<file path="config.mk">
export PLATFORM = asap7
export DESIGN_NAME = bech_out_monitor_flat
export DESIGN_NICKNAME = d
export VERILOG_FILES = /design/src/rtl/bech_out_monitor_pkg.sv /design/src/rtl/bech_out_monitor_if.sv /design/src/rtl/bech_word_match.sv /design/src/rtl/bech_out_monitor.sv /design/src/flat_wrapper.sv
export SDC_FILE = /design/constraint.sdc
export NUM_CORES = 1
export LEC_CHECK = 0
export BUFFER_PORTS_ARGS = -buffer_cell BUFx2_ASAP7_75t_R
export CORE_MARGIN = 1
export CORE_UTILIZATION = 45
export CORNER = TC
export DETAILED_ROUTE_END_ITERATION = 8
export GPL_TIMING_DRIVEN = 1
export PLACE_DENSITY_LB_ADDON = 0.08
export SYNTH_ARGS = -nofsm -noshare
export SYNTH_HDL_FRONTEND = slang
export SYNTH_HIERARCHICAL = 1
export SYNTH_MINIMUM_KEEP_SIZE = 0
export SYNTH_SLANG_ARGS = --single-unit
</file>
<file path="constraint.sdc">
# times in ps, capacitances in fF
create_clock -name clk -period 440 [get_ports clk]
set_input_delay 0 -clock clk [delete_from_list [all_inputs] [get_ports clk]]
set_output_delay 0 -clock clk [all_outputs]
set_load 5 [all_outputs]
</file>
<file path="src/rtl/bech_out_monitor_pkg.sv">
// Shared types, error codes and expected-word masks for the benchmark FSM output monitor.
// Bit i of the upstream word carries y(i+1).
package bech_mon_pkg;

  localparam int unsigned Y_W   = 39;
  localparam int unsigned LEN_W = 8;
  localparam int unsigned ERR_W = 3;

  typedef enum logic [2:0] {
    ST_IDLE,
    ST_A1,
    ST_A2,
    ST_B1,
    ST_B2,
    ST_BODY
  } mon_state_t;

  localparam logic [ERR_W-1:0] ERR_NONE            = 3'd0;
  localparam logic [ERR_W-1:0] ERR_UNEXP_START     = 3'd1;
  localparam logic [ERR_W-1:0] ERR_SEQ_MISMATCH    = 3'd2;
  localparam logic [ERR_W-1:0] ERR_ILLEGAL_IN_BODY = 3'd3;
  localparam logic [ERR_W-1:0] ERR_BODY_TIMEOUT    = 3'd4;
  localparam logic [ERR_W-1:0] ERR_ENTRY_NOT_IDLE  = 3'd5;

  localparam logic [Y_W-1:0] W_A_START      = (39'd1 << 34) | (39'd1 << 35);
  localparam logic [Y_W-1:0] W_A_MID        = (39'd1 << 36) | (39'd1 << 37);
  localparam logic [Y_W-1:0] W_A_END        = (39'd1 << 2) | (39'd1 << 27) | (39'd1 << 33);
  localparam logic [Y_W-1:0] W_B_START      = 39'd1 << 0;
  localparam logic [Y_W-1:0] W_B_MID        = (39'd1 << 1) | (39'd1 << 2);
  localparam logic [Y_W-1:0] W_B_BODY       = 39'd1 << 38;
  localparam logic [Y_W-1:0] W_ILLEGAL_BODY = (39'd1 << 0) | (39'd1 << 34) | (39'd1 << 35)
                                            | (39'd1 << 36) | (39'd1 << 37);
  localparam int unsigned    Y34_BIT        = 33;

  function automatic logic [LEN_W-1:0] sat_inc(input logic [LEN_W-1:0] v);
    return (v == {LEN_W{1'b1}}) ? v : LEN_W'(v + LEN_W'(1));
  endfunction

endpackage

</file>
<file path="src/rtl/bech_out_monitor_if.sv">
// Sampled upstream word in, transaction/violation reporting out.
import bech_mon_pkg::*;

interface bech_out_monitor_if #(parameter int unsigned CNT_W = 16);
  logic              en;
  logic [Y_W-1:0]    y_vec;
  logic              txn_done;
  logic [LEN_W-1:0]  txn_len;
  logic [CNT_W-1:0]  txn_cnt;
  logic              err;
  logic [ERR_W-1:0]  err_code;
  logic              err_sticky;

  modport master (output en, y_vec,
                  input  txn_done, txn_len, txn_cnt, err, err_code, err_sticky);
  modport slave  (input  en, y_vec,
                  output txn_done, txn_len, txn_cnt, err, err_code, err_sticky);
endinterface

</file>
<file path="src/rtl/bech_word_match.sv">
// Exact-match decode of the upstream word against each expected mask.
import bech_mon_pkg::*;

module bech_word_match (
  input  logic [Y_W-1:0] i_y_vec,
  output logic           o_zero_c,
  output logic           o_a_start_c,
  output logic           o_a_mid_c,
  output logic           o_a_end_c,
  output logic           o_b_start_c,
  output logic           o_b_mid_c,
  output logic           o_b_body_c,
  output logic           o_body_illegal_c,
  output logic           o_body_end_c
);
  assign o_zero_c         = (i_y_vec == '0);
  assign o_a_start_c      = (i_y_vec == W_A_START);
  assign o_a_mid_c        = (i_y_vec == W_A_MID);
  assign o_a_end_c        = (i_y_vec == W_A_END);
  assign o_b_start_c      = (i_y_vec == W_B_START);
  assign o_b_mid_c        = (i_y_vec == W_B_MID);
  assign o_b_body_c       = (i_y_vec == W_B_BODY);
  assign o_body_illegal_c = |(i_y_vec & W_ILLEGAL_BODY);
  assign o_body_end_c     = i_y_vec[Y34_BIT];
endmodule

</file>
<file path="src/rtl/bech_out_monitor.sv">
// Runtime checker of the benchmark FSM output sequence: reports legal transactions and flags violations.
import bech_mon_pkg::*;

module bech_out_monitor #(
  parameter int unsigned MAX_BODY = 16,
  parameter int unsigned CNT_W    = 16
) (
  input  logic               clk,
  input  logic               rst,
  bech_out_monitor_if.slave  mon
);
  localparam logic [LEN_W-1:0] BODY_LAST = LEN_W'(MAX_BODY - 1);

  mon_state_t        r_state;
  logic [LEN_W-1:0]  r_len;
  logic [LEN_W-1:0]  r_body_cnt;
  logic              r_txn_done;
  logic [LEN_W-1:0]  r_txn_len;
  logic [CNT_W-1:0]  r_txn_cnt;
  logic              r_err;
  logic [ERR_W-1:0]  r_err_code;
  logic              r_err_sticky;

  logic w_zero, w_a_start, w_a_mid, w_a_end, w_b_start, w_b_mid, w_b_body;
  logic w_body_illegal, w_body_end;

  bech_word_match u_match (
    .i_y_vec          (mon.y_vec),
    .o_zero_c         (w_zero),
    .o_a_start_c      (w_a_start),
    .o_a_mid_c        (w_a_mid),
    .o_a_end_c        (w_a_end),
    .o_b_start_c      (w_b_start),
    .o_b_mid_c        (w_b_mid),
    .o_b_body_c       (w_b_body),
    .o_body_illegal_c (w_body_illegal),
    .o_body_end_c     (w_body_end)
  );

  logic [ERR_W-1:0] w_err_code;
  logic             w_fail;
  logic             w_complete;
  logic             w_advance;

  // Per-state verdict on the sampled word; the register block below only applies it.
  always_comb begin
    w_fail     = 1'b0;
    w_err_code = ERR_SEQ_MISMATCH;
    w_complete = 1'b0;
    w_advance  = 1'b0;
    unique case (r_state)
      ST_IDLE: begin
        w_advance = w_a_start | w_b_start;
        if (w_a_mid) begin
          w_fail = 1'b1; w_err_code = ERR_ENTRY_NOT_IDLE;
        end else if (!w_zero && !w_advance) begin
          w_fail = 1'b1; w_err_code = ERR_UNEXP_START;
        end
      end
      ST_A1: begin w_advance  = w_a_mid;  w_fail = !w_a_mid;  end
      ST_A2: begin w_complete = w_a_end;  w_fail = !w_a_end;  end
      ST_B1: begin w_advance  = w_b_mid;  w_fail = !w_b_mid;  end
      ST_B2: begin w_advance  = w_b_body; w_fail = !w_b_body; end
      ST_BODY: begin
        if (w_body_illegal) begin
          w_fail = 1'b1; w_err_code = ERR_ILLEGAL_IN_BODY;
        end else if (w_body_end) begin
          w_complete = 1'b1;
        end else if (r_body_cnt == BODY_LAST) begin
          w_fail = 1'b1; w_err_code = ERR_BODY_TIMEOUT;
        end else begin
          w_advance = 1'b1;
        end
      end
      default: w_fail = 1'b0;
    endcase
  end

  always_ff @(posedge clk or posedge rst) begin
    if (rst) begin
      r_state      <= ST_IDLE;
      r_len        <= '0;
      r_body_cnt   <= '0;
      r_txn_done   <= 1'b0;
      r_txn_len    <= '0;
      r_txn_cnt    <= '0;
      r_err        <= 1'b0;
      r_err_code   <= ERR_NONE;
      r_err_sticky <= 1'b0;
    end else begin
      r_txn_done <= 1'b0;
      r_err      <= 1'b0;
      if (mon.en) begin
        if (w_fail) begin
          r_err        <= 1'b1;
          r_err_code   <= w_err_code;
          r_err_sticky <= 1'b1;
          r_state      <= ST_IDLE;
          r_len        <= '0;
          r_body_cnt   <= '0;
        end else if (w_complete) begin
          r_txn_done <= 1'b1;
          r_txn_len  <= sat_inc(r_len);
          r_txn_cnt  <= CNT_W'(r_txn_cnt + CNT_W'(1));
          r_state    <= ST_IDLE;
          r_len      <= '0;
          r_body_cnt <= '0;
        end else if (w_advance) begin
          unique case (r_state)
            ST_IDLE: begin
              r_len   <= LEN_W'(1);
              r_state <= w_a_start ? ST_A1 : ST_B1;
            end
            ST_A1:   begin r_len <= sat_inc(r_len); r_state <= ST_A2;   end
            ST_B1:   begin r_len <= sat_inc(r_len); r_state <= ST_B2;   end
            ST_B2:   begin r_len <= sat_inc(r_len); r_state <= ST_BODY; end
            ST_BODY: begin
              r_len      <= sat_inc(r_len);
              r_body_cnt <= LEN_W'(r_body_cnt + LEN_W'(1));
            end
            default: r_state <= ST_IDLE;
          endcase
        end
      end
    end
  end

  assign mon.txn_done   = r_txn_done;
  assign mon.txn_len    = r_txn_len;
  assign mon.txn_cnt    = r_txn_cnt;
  assign mon.err        = r_err;
  assign mon.err_code   = r_err_code;
  assign mon.err_sticky = r_err_sticky;

endmodule
</file>
<file path="src/flat_wrapper.sv">
// flat-port wrapper written by rule: the top's interface ports become plain ports
module bech_out_monitor_flat 
#(
  parameter int unsigned MAX_BODY = 16,
  parameter int unsigned CNT_W    = 16
)
  (clk, rst, mon_en, mon_y_vec, mon_txn_done, mon_txn_len, mon_txn_cnt, mon_err, mon_err_code, mon_err_sticky);
  bech_out_monitor_if #(.CNT_W(CNT_W)) mon_i ();
  input  logic clk;
  input  logic rst;
  input wire logic [$bits(mon_i.en)-1:0] mon_en;
  input wire logic [$bits(mon_i.y_vec)-1:0] mon_y_vec;
  output wire logic [$bits(mon_i.txn_done)-1:0] mon_txn_done;
  output wire logic [$bits(mon_i.txn_len)-1:0] mon_txn_len;
  output wire logic [$bits(mon_i.txn_cnt)-1:0] mon_txn_cnt;
  output wire logic [$bits(mon_i.err)-1:0] mon_err;
  output wire logic [$bits(mon_i.err_code)-1:0] mon_err_code;
  output wire logic [$bits(mon_i.err_sticky)-1:0] mon_err_sticky;
  assign mon_i.en = mon_en;
  assign mon_i.y_vec = mon_y_vec;
  assign mon_txn_done = mon_i.txn_done;
  assign mon_txn_len = mon_i.txn_len;
  assign mon_txn_cnt = mon_i.txn_cnt;
  assign mon_err = mon_i.err;
  assign mon_err_code = mon_i.err_code;
  assign mon_err_sticky = mon_i.err_sticky;
  bech_out_monitor #(.MAX_BODY(MAX_BODY), .CNT_W(CNT_W)) u_core (.clk(clk), .rst(rst), .mon(mon_i));
endmodule
</file>
<file path="asap7_excerpts/config.mk">
# Excerpt of asap7/config.mk
# The design's config.mk overrides what is set with ?=.
export DONT_USE_CELLS          = *x1p*_ASAP7* *xp*_ASAP7*
export DONT_USE_CELLS          += SDF* ICG*
export IO_PLACER_H             ?= M4
export IO_PLACER_V             ?= M5
export MIN_ROUTING_LAYER       ?= M2
export MIN_CLK_ROUTING_LAYER   ?= M4
export MAX_ROUTING_LAYER       ?= M7
</file>
<file path="asap7_excerpts/tech.lef">
# Excerpt of asap7/lef/asap7_tech_1x_201209.lef
LAYER M1
  TYPE ROUTING ;
  DIRECTION VERTICAL ;
  PITCH 0.036 ;
  WIDTH 0.018 ;
END M1
LAYER M2
  TYPE ROUTING ;
  DIRECTION HORIZONTAL ;
  WIDTH 0.018 ;
  PITCH 0.045 0.036 ;
END M2
LAYER M3
  TYPE ROUTING ;
  DIRECTION VERTICAL ;
  PITCH 0.036 ;
  WIDTH 0.018 ;
END M3
LAYER M4
  TYPE ROUTING ;
  DIRECTION HORIZONTAL ;
  PITCH 0.048 ;
  WIDTH 0.024 ;
END M4
LAYER M5
  TYPE ROUTING ;
  DIRECTION VERTICAL ;
  PITCH 0.048 ;
  WIDTH 0.024 ;
END M5
LAYER M6
  TYPE ROUTING ;
  DIRECTION HORIZONTAL ;
  PITCH 0.064 ;
  WIDTH 0.032 ;
END M6
LAYER M7
  TYPE ROUTING ;
  DIRECTION VERTICAL ;
  PITCH 0.064 ;
  WIDTH 0.032 ;
  TYPE ROUTING ;
  DIRECTION VERTICAL ;
END M7
# Excerpt of asap7/lef/asap7sc7p5t_28_R_1x_220121a.lef
SITE asap7sc7p5t
  CLASS CORE ;
  SIZE 0.054 BY 0.270 ;
END asap7sc7p5t
</file>
<file path="asap7_excerpts/setRC.tcl">
# Excerpt of asap7/setRC.tcl
# Resistance in kohm and capacitance in fF, per um of wire. Final timing uses extracted values instead.
set_layer_rc -layer M2 -resistance 4.62311E-02 -capacitance 1.84542E-01
set_layer_rc -layer M3 -resistance 3.63251E-02 -capacitance 1.53955E-01
set_layer_rc -layer M4 -resistance 2.03083E-02 -capacitance 1.89434E-01
set_layer_rc -layer M5 -resistance 1.93005E-02 -capacitance 1.71593E-01
set_layer_rc -layer M6 -resistance 1.18619E-02 -capacitance 1.76146E-01
set_layer_rc -layer M7 -resistance 1.25311E-02 -capacitance 1.47030E-01
set_wire_rc -signal -resistance 3.23151E-02 -capacitance 1.73323E-01
set_wire_rc -clock -resistance 5.13971E-02 -capacitance 1.44549E-01
</file>
<file path="asap7_excerpts/cells.lib">
/* An excerpt, not the whole library; the values are those that the flow read. Cells: for some kinds
   of gate, the type with the most total area after synthesis of run 1. Some cells of the worst
   setup path after layout of run 1 are included. Some of that path's arcs have their delay table,
   in full. Further tables are examples, with their first few index points only. Units and nominal
   conditions, the same in each file, are given once. Everything else is left out. */
/* asap7/lib/NLDM/asap7sc7p5t_INVBUF_RVT_TT_nldm_220122.lib.gz */
library (asap7sc7p5t_INVBUF_RVT_TT_nldm_211120) {
  delay_model : table_lookup;
  capacitive_load_unit (1,ff);
  leakage_power_unit : "1pW";
  time_unit : "1ps";
  voltage_unit : "1V";
  nom_temperature : 25;
  nom_voltage : 0.7;
  operating_conditions (PVT_0P7V_25C) {
    process : 1;
    temperature : 25;
    voltage : 0.7;
  }
  cell (INVx1_ASAP7_75t_R) {
    area : 0.04374;
    leakage_power () {
      value : 51.1588;
    }
    pin (Y) {
      direction : output;
      function : "!A";
      max_capacitance : 46.08;
    }
    pin (A) {
      direction : input;
      capacitance : 0.619928;
    }
  }
}
/* asap7/lib/NLDM/asap7sc7p5t_OA_RVT_TT_nldm_211120.lib.gz */
library (asap7sc7p5t_OA_RVT_TT_nldm_211120) {
  cell (OAI21x1_ASAP7_75t_R) {
    area : 0.11664;
    leakage_power () {
      value : 140.085;
    }
    pin (Y) {
      direction : output;
      function : "(!A1 * !A2) + (!B)";
      max_capacitance : 46.08;
    }
    pin (A1) {
      direction : input;
      capacitance : 1.1124;
    }
    pin (A2) {
      direction : input;
      capacitance : 0.952497;
    }
    pin (B) {
      direction : input;
      capacitance : 1.25069;
    }
  }
}
/* asap7/lib/NLDM/asap7sc7p5t_SEQ_RVT_TT_nldm_220123.lib */
library (asap7sc7p5t_SEQ_RVT_TT_nldm_220123) {
  power_lut_template (passive_power_template_7x1) {
    variable_1 : input_transition_time;
  }
  cell (DFFASRHQNx1_ASAP7_75t_R) {
    area : 0.37908;
    leakage_power () {
      value : 288.555;
    }
    pin (QN) {
      direction : output;
      function : "IQN";
      max_capacitance : 46.08;
    }
    pin (CLK) {
      direction : input;
      capacitance : 0.462899;
      internal_power () {
        when : "(!D * !RESETN * !SETN * !QN)";
        rise_power (passive_power_template_7x1) {
          index_1 ("5, 10, 20");
          values ( \
            "0.267014, 0.264108, 0.259228" \
          );
        }
      }
    }
    pin (D) {
      direction : input;
      capacitance : 0.561679;
    }
    pin (RESETN) {
      direction : input;
      capacitance : 0.73979;
    }
    pin (SETN) {
      direction : input;
      capacitance : 1.07945;
    }
    ff (IQN,IQNN) {
      clear : "!SETN";
      clocked_on : "CLK";
      next_state : "!D";
      preset : "!RESETN";
    }
  }
}
/* asap7/lib/NLDM/asap7sc7p5t_SIMPLE_RVT_TT_nldm_211120.lib.gz */
library (asap7sc7p5t_SIMPLE_RVT_TT_nldm_211120) {
  lu_table_template (delay_template_7x7_x1) {
    variable_1 : input_net_transition;
    variable_2 : total_output_net_capacitance;
  }
  cell (NAND3x1_ASAP7_75t_R) {
    area : 0.16038;
    pin (Y) {
      direction : output;
      function : "(!A) + (!B) + (!C)";
      max_capacitance : 46.08;
      timing () {
        related_pin : "B";
        timing_sense : negative_unate;
        timing_type : combinational;
        cell_rise (delay_template_7x7_x1) {
          index_1 ("5, 10, 20, 40, 80, 160, 320");
          index_2 ("0.72, 1.44, 2.88, 5.76, 11.52, 23.04, 46.08");
          values ( \
            "12.3234, 15.3164, 21.1702, 32.6901, 55.561, 101.197, 192.364", \
            "13.9522, 16.9927, 22.8846, 34.4441, 57.318, 102.925, 194.118", \
            "17.5412, 20.597, 26.4551, 37.9972, 61.0096, 106.572, 197.652", \
            "23.6048, 27.4735, 33.9196, 45.5237, 68.3281, 114.505, 205.377", \
            "32.4495, 37.5574, 46.3341, 60.4061, 83.6581, 129.042, 219.714", \
            "45.3231, 52.1617, 63.9104, 83.2583, 112.922, 159.861, 249.622", \
            "64.6074, 73.8031, 90.1958, 115.506, 156.452, 217.537, 311.39" \
          );
        }
      }
    }
    pin (A) {
      direction : input;
      capacitance : 1.29358;
    }
    pin (B) {
      direction : input;
      capacitance : 1.26033;
    }
    pin (C) {
      direction : input;
      capacitance : 1.208;
    }
  }
  cell (OR3x1_ASAP7_75t_R) {
    area : 0.08748;
    pin (Y) {
      direction : output;
      function : "(A) + (B) + (C)";
      max_capacitance : 46.08;
      timing () {
        related_pin : "B";
        timing_sense : positive_unate;
        timing_type : combinational;
        cell_fall (delay_template_7x7_x1) {
          index_1 ("5, 10, 20, 40, 80, 160, 320");
          index_2 ("0.72, 1.44, 2.88, 5.76, 11.52, 23.04, 46.08");
          values ( \
            "27.4302, 31.0292, 36.947, 47.2419, 66.3424, 103.807, 178.462", \
            "28.5706, 32.1562, 38.094, 48.3869, 67.5059, 104.964, 179.622", \
            "30.9661, 34.5532, 40.4876, 50.7821, 69.9154, 107.366, 182.025", \
            "35.4464, 39.0772, 45.0603, 55.3883, 74.5117, 111.955, 186.613", \
            "42.1911, 46.0072, 52.2006, 62.8343, 82.1971, 119.682, 194.327", \
            "52.2049, 56.285, 62.7755, 73.5906, 93.0974, 131.046, 205.641", \
            "67.7803, 72.1708, 79.2073, 90.3937, 110.074, 147.822, 223.104" \
          );
        }
      }
    }
    pin (A) {
      direction : input;
      capacitance : 0.591509;
    }
    pin (B) {
      direction : input;
      capacitance : 0.553062;
    }
    pin (C) {
      direction : input;
      capacitance : 0.553348;
    }
  }
  cell (OR4x1_ASAP7_75t_R) {
    area : 0.10206;
    leakage_power () {
      value : 88.8269;
    }
    pin (Y) {
      direction : output;
      function : "(A) + (B) + (C) + (D)";
      max_capacitance : 46.08;
    }
    pin (A) {
      direction : input;
      capacitance : 0.596175;
    }
    pin (B) {
      direction : input;
      capacitance : 0.551855;
    }
    pin (C) {
      direction : input;
      capacitance : 0.547777;
    }
    pin (D) {
      direction : input;
      capacitance : 0.567232;
    }
  }
  cell (XNOR2x2_ASAP7_75t_R) {
    area : 0.16038;
    leakage_power () {
      value : 236.537;
    }
    pin (Y) {
      direction : output;
      function : "(A * B) + (!A * !B)";
      max_capacitance : 92.16;
    }
    pin (A) {
      direction : input;
      capacitance : 0.972655;
    }
    pin (B) {
      direction : input;
      capacitance : 0.940348;
    }
  }
}
</file>
## The excerpt's cells in the synthesized netlist of run 1

Instances and area:

| cell | number | area (µm²) |
|---|---|---|
| DFFASRHQNx1 | 49 | 18.575 |
| INVx1 | 62 | 2.712 |
| XNOR2x2 | 15 | 2.406 |
| OR4x1 | 22 | 2.245 |
| OR3x1 | 25 | 2.187 |
| OAI21x1 | 14 | 1.633 |
| NAND3x1 | 2 | 0.321 |
| types not in the excerpt (28) | 150 | 15.703 |
| all cells | 339 | 45.781 |

## Worst setup path after layout of run 1, arc by arc

With extracted wires. A load is pins plus wire; the timer also models wire resistance, so a delay can differ from the table's value at that load.

| start of the path | value |
|---|---|
| path kind | register -> register |
| clock arrival at the launching flip-flop | 58.5 ps |

Arc by arc:

| cell | pins | edge in and out | input wire delay (ps) | slew at the input (ps) | fanout | load (fF) | cell delay (ps) | output arrival (ps) |
|---|---|---|---|---|---|---|---|---|
| DFFASRHQNx1 | CLK -> QN | rise -> fall | 0.0 | 47.9 | 8 | 8.62 | 103.2 | 161.7 |
| NAND3x1 | B -> Y | fall -> rise | 0.7 | 78.8 | 3 | 3.73 | 49.9 | 212.3 |
| NOR3x1 | B -> Y | rise -> fall | 0.6 | 55.6 | 3 | 2.09 | 30.1 | 243.0 |
| AO221x1 | C -> Y | fall -> fall | 0.1 | 30.4 | 4 | 2.62 | 43.9 | 287.1 |
| OR4x1 | B -> Y | fall -> fall | 0.1 | 25.3 | 2 | 2.06 | 45.6 | 332.8 |
| BUFx3 | A -> Y | fall -> fall | 0.2 | 24.0 | 9 | 7.52 | 30.8 | 363.8 |
| OR3x1 | B -> Y | fall -> fall | 0.7 | 22.8 | 1 | 0.45 | 30.2 | 394.7 |
| OA211x2 | C -> Y | fall -> fall | 0.0 | 10.7 | 1 | 0.61 | 36.6 | 431.2 |

| end of the path | value |
|---|---|
| data arrival time | 431.3 ps |
| required time | 495.7 ps |
| slack | 64.4 ps |

==> results.py, run 1 <==
metrics = {
    "run_status": {
        "status": "finished, violations left",
        "violations": "hold timing",
    },
    "final_layout": {
        "num_antenna_cells": 0,
        "fillers": 582,
        "final_common_cell": "BUFx2",
        "multiInputGateArea_sq_um": 23.2,
        "area_growth_pct": 21.5,
        "final_cell_mix": "81 x BUFx2, 61 x INVx1, 49 x DFFASRHQNx1, 49 x TIEHIx1, 25 x OR3x1",
        "design_area_sq_um": 55.6,
        "drive_gt1_frac": 0.326,
        "fin_nets": 507,
        "register_area_sq_um": 18.6,
    },
    "logic_synthesis": {
        "ys_ff_latch": 49,
        "synth_flop_cell": "DFFASRHQNx1",
        "postSynthAreaPerCell_sq_um": 0.135,
        "synth_top_cell_by_area": "DFFASRHQNx1",
        "yosysSeqAreaShare": 0.406,
        "netlist_top_cells_area": "DFFASRHQNx1 41%, INVx1 5.9%, XNOR2x2 5.3%",
        "async_reset_ff_frac": 1.00,
        "ys_warn_count": 34,
        "synth.top_cell.area_share": 0.406,
        "syn_inst": 339,
        "syn-cell-area_sq_um": 45.8,
        "yosysUniqueCellTypes": 35,
    },
    "place": {
        "hpwl_microns": 712,
        "io_buffers": 71,
        "gp_congestion": 0.536,
        "placed_area_sq_um": 54.6,
    },
    "global_route": {
        "grt_max_degree": 50,
        "grt_pass1_wl_microns": 1500,
        "grt_pass1_vias": 3378,
        "globalRouteOverflowTotal": 0,
        "track_usage": 0.0765,
    },
    "power_and_ir_drop": {
        "p_sw_uw": 169,
        "pwr-share-seq": 0.344,
        "swShare": 0.461,
        "intPower_uw": 198,
        "ir_drop_mv": 1.87,
        "clkPwrFrac": 0.164,
        "p_leak_nw": 41.4,
        "power.density_nw_per_um2": 6600,
        "p_comb_frac": 0.492,
    },
    "route": {
        "wire_per_inst_microns": 1.68,
        "drtIter0Drc": 52,
        "drc_errors": 0,
        "firstDrtPassIters": 4,
        "wirelength_microns": 907,
        "vias": 3513,
        "vias_per_cell": 6.51,
        "ant_nets": 0,
    },
    "cts": {
        "clockBufferDepth": 2,
        "numCtsBuffers": 5,
        "cts_tree": "built",
        "htree_levels": 2,
        "cts.reportedPaths.clkPinSlew_ps": 48,
        "root_buffer": "BUFx2",
        "cts_setup_buffers": 0,
        "clkLatencyLatePin_ps": 59,
        "cts.sinks": 49,
    },
    "timing": {
        "fin_tns_setup_ps": 0,
        "fmax_mhz": 2660,
        "finalSetupViolations": 0,
        "hold_violations": 6,
        "fin_crit_sh": 0.854,
        "worst_pin_slew_ps": 228,
        "finalMaxSlewViolations": 0,
        "slew_headroom": 0.288,
        "period_minus_slack_ps": 376,
        "hold_slack_ps": -3.18,
        "finClkSkew_ps": 6.54,
        "grt_setup_unrepaired": "no",
    },
    "critical_path": {
        "crit_type": "reg -> reg",
        "worstPathArrival_ps": 431,
        "crit_fanout": 9,
        "regToRegSetupSlack_ps": 64,
        "cp.required_ps": 496,
        "endpoint_kind": "register",
        "start_kind": "register",
    },
    "floorplan": {
        "die_y_microns": 12.1,
        "dieArea_sq_um": 146,
        "die_x_microns": 12.1,
        "initial_core_util": 0.456,
        "core_area_sq_um": 100,
        "std_cell_rows": 37,
        "io_pins": 72,
    },
    "run": {
        "drv_cap": 0,
    },
    "worst_hold_path": {
        "hp-class": "in -> async",
    },
}
==> metal layers <==
| metal | global-route usage | vias up | wire (microns) |
|---|---|---|---|
| M1 | - | 1377 | - |
| M2 | 0.161 | 1925 | 345 |
| M3 | 0.158 | 188 | 449 |
| M4 | 0.0354 | 23 | 90 |
| M5 | 0.0187 | 0 | 22 |
| M6 | 0 | 0 | 0 |
| M7 | 0 | - | 0 |
==> worst max-delay path, cell delays in order, from the launching register on <==
cell and delay [ps]:
DFFASRHQNx1 103, NAND3x1 50, NOR3x1 30, AO221x1 44
OR4x1 46, BUFx3 31, OR3x1 30, OA211x2 37
==> cell usage after synthesis, types with 3 or more instances <==
cell type    number
AND4x1            9
AO32x1            3
NAND2x1          13
XNOR2x2          15
OR2x2             8
NOR2x1           11
OR4x1            22
OR5x1             9
OR3x1            25
AND3x1            5
BUFx2             8
AO221x1           3
OA211x2           4
AND5x1            5
DFFASRHQNx1      49
NOR3x1            5
AOI21x1           4
AO21x1           18
AND2x2           16
INVx1            62
OA21x2           14
OAI21x1          14
==> worst paths after layout <==
| check | from | end | cells past startpoint |
|---|---|---|---|
| worst min register to register | u_core/mon.txn_len[6] | u_core/mon.txn_len[6] | 1 |
| worst max register to register | u_core/r_state[0] | u_core/r_state[2] | 7 |
| min in group clk | mon_y_vec[38] | u_core/mon.err_code[1] | 6 |
| worst min-delay path | rst | u_core/mon.err_sticky | 3 |
| worst max-delay path | u_core/r_state[0] | u_core/r_state[2] | 7 |
| max in group asynchronous | rst | u_core/mon.txn_len[6] | 3 |
==> layout make-up <==
| type | count | area share |
|---|---|---|
| multi-input combinational | 214 | 0.417 |
| sequential | 49 | 0.334 |
| timing repair buffer | 83 | 0.111 |
| inverter | 63 | 0.0501 |
| tap | 74 | 0.0388 |
| tie | 49 | 0.0385 |
| clock buffer | 5 | 0.00655 |
| clock inverter | 3 | 0.00472 |
==> flip-flops by register name, summed over array words and instances (netlist names) <==
register,count
u_core/mon.txn_cnt,16
u_core/mon.err_sticky,1
u_core/mon.txn_len,8
u_core/r_body_cnt,8
u_core/mon.err_code,3
u_core/r_len,8
u_core/r_state,3
u_core/mon.txn_done,1
u_core/mon.err,1
==> logic make-up (layout without fill, tap and decap cells) <==
family,after synthesis,in the layout,synth area share
buffers and inverters,75,154,0.0873
AND/OR/NAND/NOR,130,130,0.278
AO/OA/AOI/OAI,68,68,0.171
other,1,49,0.000955
XOR/XNOR,16,16,0.0564
flip-flops,49,49,0.406
==> power groups by stage <==
stage / sequential, mW / combinational (mW) / clock (mW)
CTS: 0.126 / 0.179 / 0.0625
finish: 0.126 / 0.180 / 0.0602
global placement: 0.129 / 0.177 / 0
floorplan: 0.120 / 0.161 / 0
global route: 0.127 / 0.188 / 0.0663
detailed placement: 0.130 / 0.179 / 0
==> what timing repair did <==
| action | CTS | global route |
|---|---|---|
| hold endpoints to repair | 60 | 1 |
| hold buffers | 4 | 1 |
| gates resized for setup | 0 | 0 |
==> through the flow <==
step / total power, mW / utilization / cells / worst slack (ps) / hold WS [ps]
after floorplan: 0.282 / - / 387 / 40.0 / 34.9
after CTS: 0.368 / 0.553 / 539 / 68.8 / 0.197
final: 0.367 / 0.554 / 540 / 64.4 / -3.18
after global placement: 0.307 / 0.544 / 527 / 21.1 / 54.6
after global routing: 0.382 / 0.554 / 540 / 55.5 / 0.481
after detailed placement: 0.308 / 0.544 / 527 / 14.9 / 55.9
Note: power is estimated with default switching activity, not from simulation.
==> inputs of run 2 (changes only) <==
Settings changed: CORE_ASPECT_RATIO set to 0.75.
==> results.py, run 2 (synthesis gave the netlist of run 1 again) <==
metrics = {
    "final_layout": {
        "stdcell_count": 527,
        "final_cell_mix": "74 x BUFx2, 61 x INVx1, 49 x DFFASRHQNx1, 49 x TIEHIx1, 25 x OR3x1",
        "final_core_util": 0.552,
        "area_growth_pct": 21.0,
        "design_area_sq_um": 55.4,
        "final_common_cell": "BUFx2",
        "fin_nets": 504,
        "largest_reg_flops": 16,
        "num_antenna_cells": 0,
        "drive_gt1_frac": 0.322,
    },
    "critical_path": {
        "cp.required_ps": 482,
        "rr_worst_depth": 6,
        "regToRegSetupSlack_ps": 71,
        "critical-path-top-delay-family": "simple AND/OR/NAND/NOR gates",
        "start_kind": "register",
        "crit_fanout": 8,
        "crit_slowest_cell": "DFFASRHQNx1",
        "path_cells": "INVx1 -> OR5x1 -> AO211x2 -> OR5x1 -> OR3x1 -> XNOR2x1",
        "regToRegEndpoint": "u_core/mon.txn_cnt[15]",
        "worstReg2RegStart": "u_core/r_state[1]",
        "critPathBufInv": 1,
        "endpoint_kind": "register",
        "crit_path_max_incr_delay_ps": 91,
        "crit_top_cell": "OR5x1",
        "crit_type": "reg -> reg",
        "worstPathArrival_ps": 411,
    },
    "timing": {
        "hold_violations": 0,
        "hold_slack_ps": 2.90,
        "finClkSkew_ps": 3.68,
        "period_minus_slack_ps": 369,
        "fin_crit_sh": 0.838,
        "grt_setup_unrepaired": "no",
        "worst_pin_slew_ps": 219,
        "setup_ws_ps": 71.2,
        "finalMaxSlewViolations": 0,
        "finalSetupViolations": 0,
        "slew_headroom": 0.316,
        "fmax_mhz": 2710,
        "fin_tns_setup_ps": 0,
    },
    "route": {
        "top_layer": "M5",
        "ant_nets": 0,
        "drtIter0Drc": 67,
        "route.m3.wl_microns": 391,
        "wirelength_microns": 916,
        "vias": 3617,
        "drc_errors": 0,
        "firstDrtPassIters": 4,
        "m2_length_microns": 390,
        "wire_per_inst_microns": 1.74,
        "wl_m4_microns": 72,
        "vias_per_cell": 6.86,
    },
    "run_status": {
        "status": "complete, no violations",
    },
    "power_and_ir_drop": {
        "ir_drop_mv": 1.86,
        "power.density_nw_per_um2": 6950,
        "p_leak_nw": 41.6,
        "finalPower_uw": 385,
    },
    "global_route": {
        "grt_pass1_vias": 3367,
        "globalRouteOverflowTotal": 0,
        "track_usage": 0.0800,
        "grt_pass1_wl_microns": 1510,
        "grt_max_degree": 50,
    },
    "cts": {
        "numCtsBuffers": 5,
        "cts.sinks": 49,
        "cts.reportedPaths.clkPinSlew_ps": 28,
        "cts_tree": "built",
        "root_buffer": "BUFx4",
        "htree_levels": 2,
        "clockBufferDepth": 2,
        "cts_setup_buffers": 0,
        "clkLatencyLatePin_ps": 59,
    },
    "place": {
        "hpwl_microns": 716,
        "dp_cells": 517,
        "io_buffers": 71,
        "pre_cts_slack_ps": 12.7,
        "gp_congestion": 0.543,
        "placed_area_sq_um": 54.3,
    },
    "worst_hold_path": {
        "hp-class": "in -> async",
    },
    "floorplan": {
        "io_pins": 72,
        "die_x_microns": 13.6,
        "std_cell_rows": 32,
        "core_area_sq_um": 100,
        "die_y_microns": 10.7,
        "dieArea_sq_um": 146,
        "initial_core_util": 0.456,
    },
    "run": {
        "drv_cap": 0,
    },
}
==> run 2: cell types whose count changed in the layout (fill, tap and decap cells not counted), sizes merged <==
cell  before  now
BUF       88   87
INV       66   64
==> run 2: where the power goes <==
group          leakage, nW  internal [mW]  switching [mW]
clock network         1.13         0.0341          0.0449
logic                 33.0         0.0749           0.104
registers             7.51          0.108          0.0197
==> run 2: worst max-delay path by stage <==
stage	startpoint	to	slack, ps	depth (start not counted)
floorplan	mon_y_vec[5]	u_core/r_body_cnt[3]	40	10
CTS	u_core/r_state[1]	u_core/mon.txn_cnt[15]	74	6
global route	mon_y_vec[5]	u_core/r_state[2]	64	12
detailed placement	mon_y_vec[5]	u_core/r_state[2]	13	12
global placement	mon_y_vec[5]	u_core/r_state[2]	20	12
finish	u_core/r_state[1]	u_core/mon.txn_cnt[15]	71	6
==> run 2: worst register-to-register path, stage delays in order (launching register included) <==
cell and delay [ps]:
DFFASRHQNx1 91, INVx1 41, OR5x1 68, AO211x2 38, OR5x1 60, OR3x1 40
XNOR2x1 14
==> run 2: final cells by class <==
type,instances,area [sq um]
fillers,564,44.9
inverters,63,2.78
well taps,64,1.87
multi-input cells,214,23.2
repair buffers,80,5.93
flip-flops and latches,49,18.6
tie cells,49,2.14
clock buffers,7,0.787
clock inverters,1,0.117
==> run 2: metal layers <==
| layer | up-vias | global-route usage |
|---|---|---|
| M7 | - | 0 |
| M6 | 0 | 0 |
| M5 | 0 | 0.0381 |
| M4 | 60 | 0.0219 |
| M3 | 211 | 0.135 |
| M2 | 1975 | 0.202 |
| M1 | 1371 | - |
==> run 2: timing repair <==
action | CTS | global route
gates resized for setup | 0 | 0
hold endpoints to repair | 59 | 0
hold buffers | 2 | 0
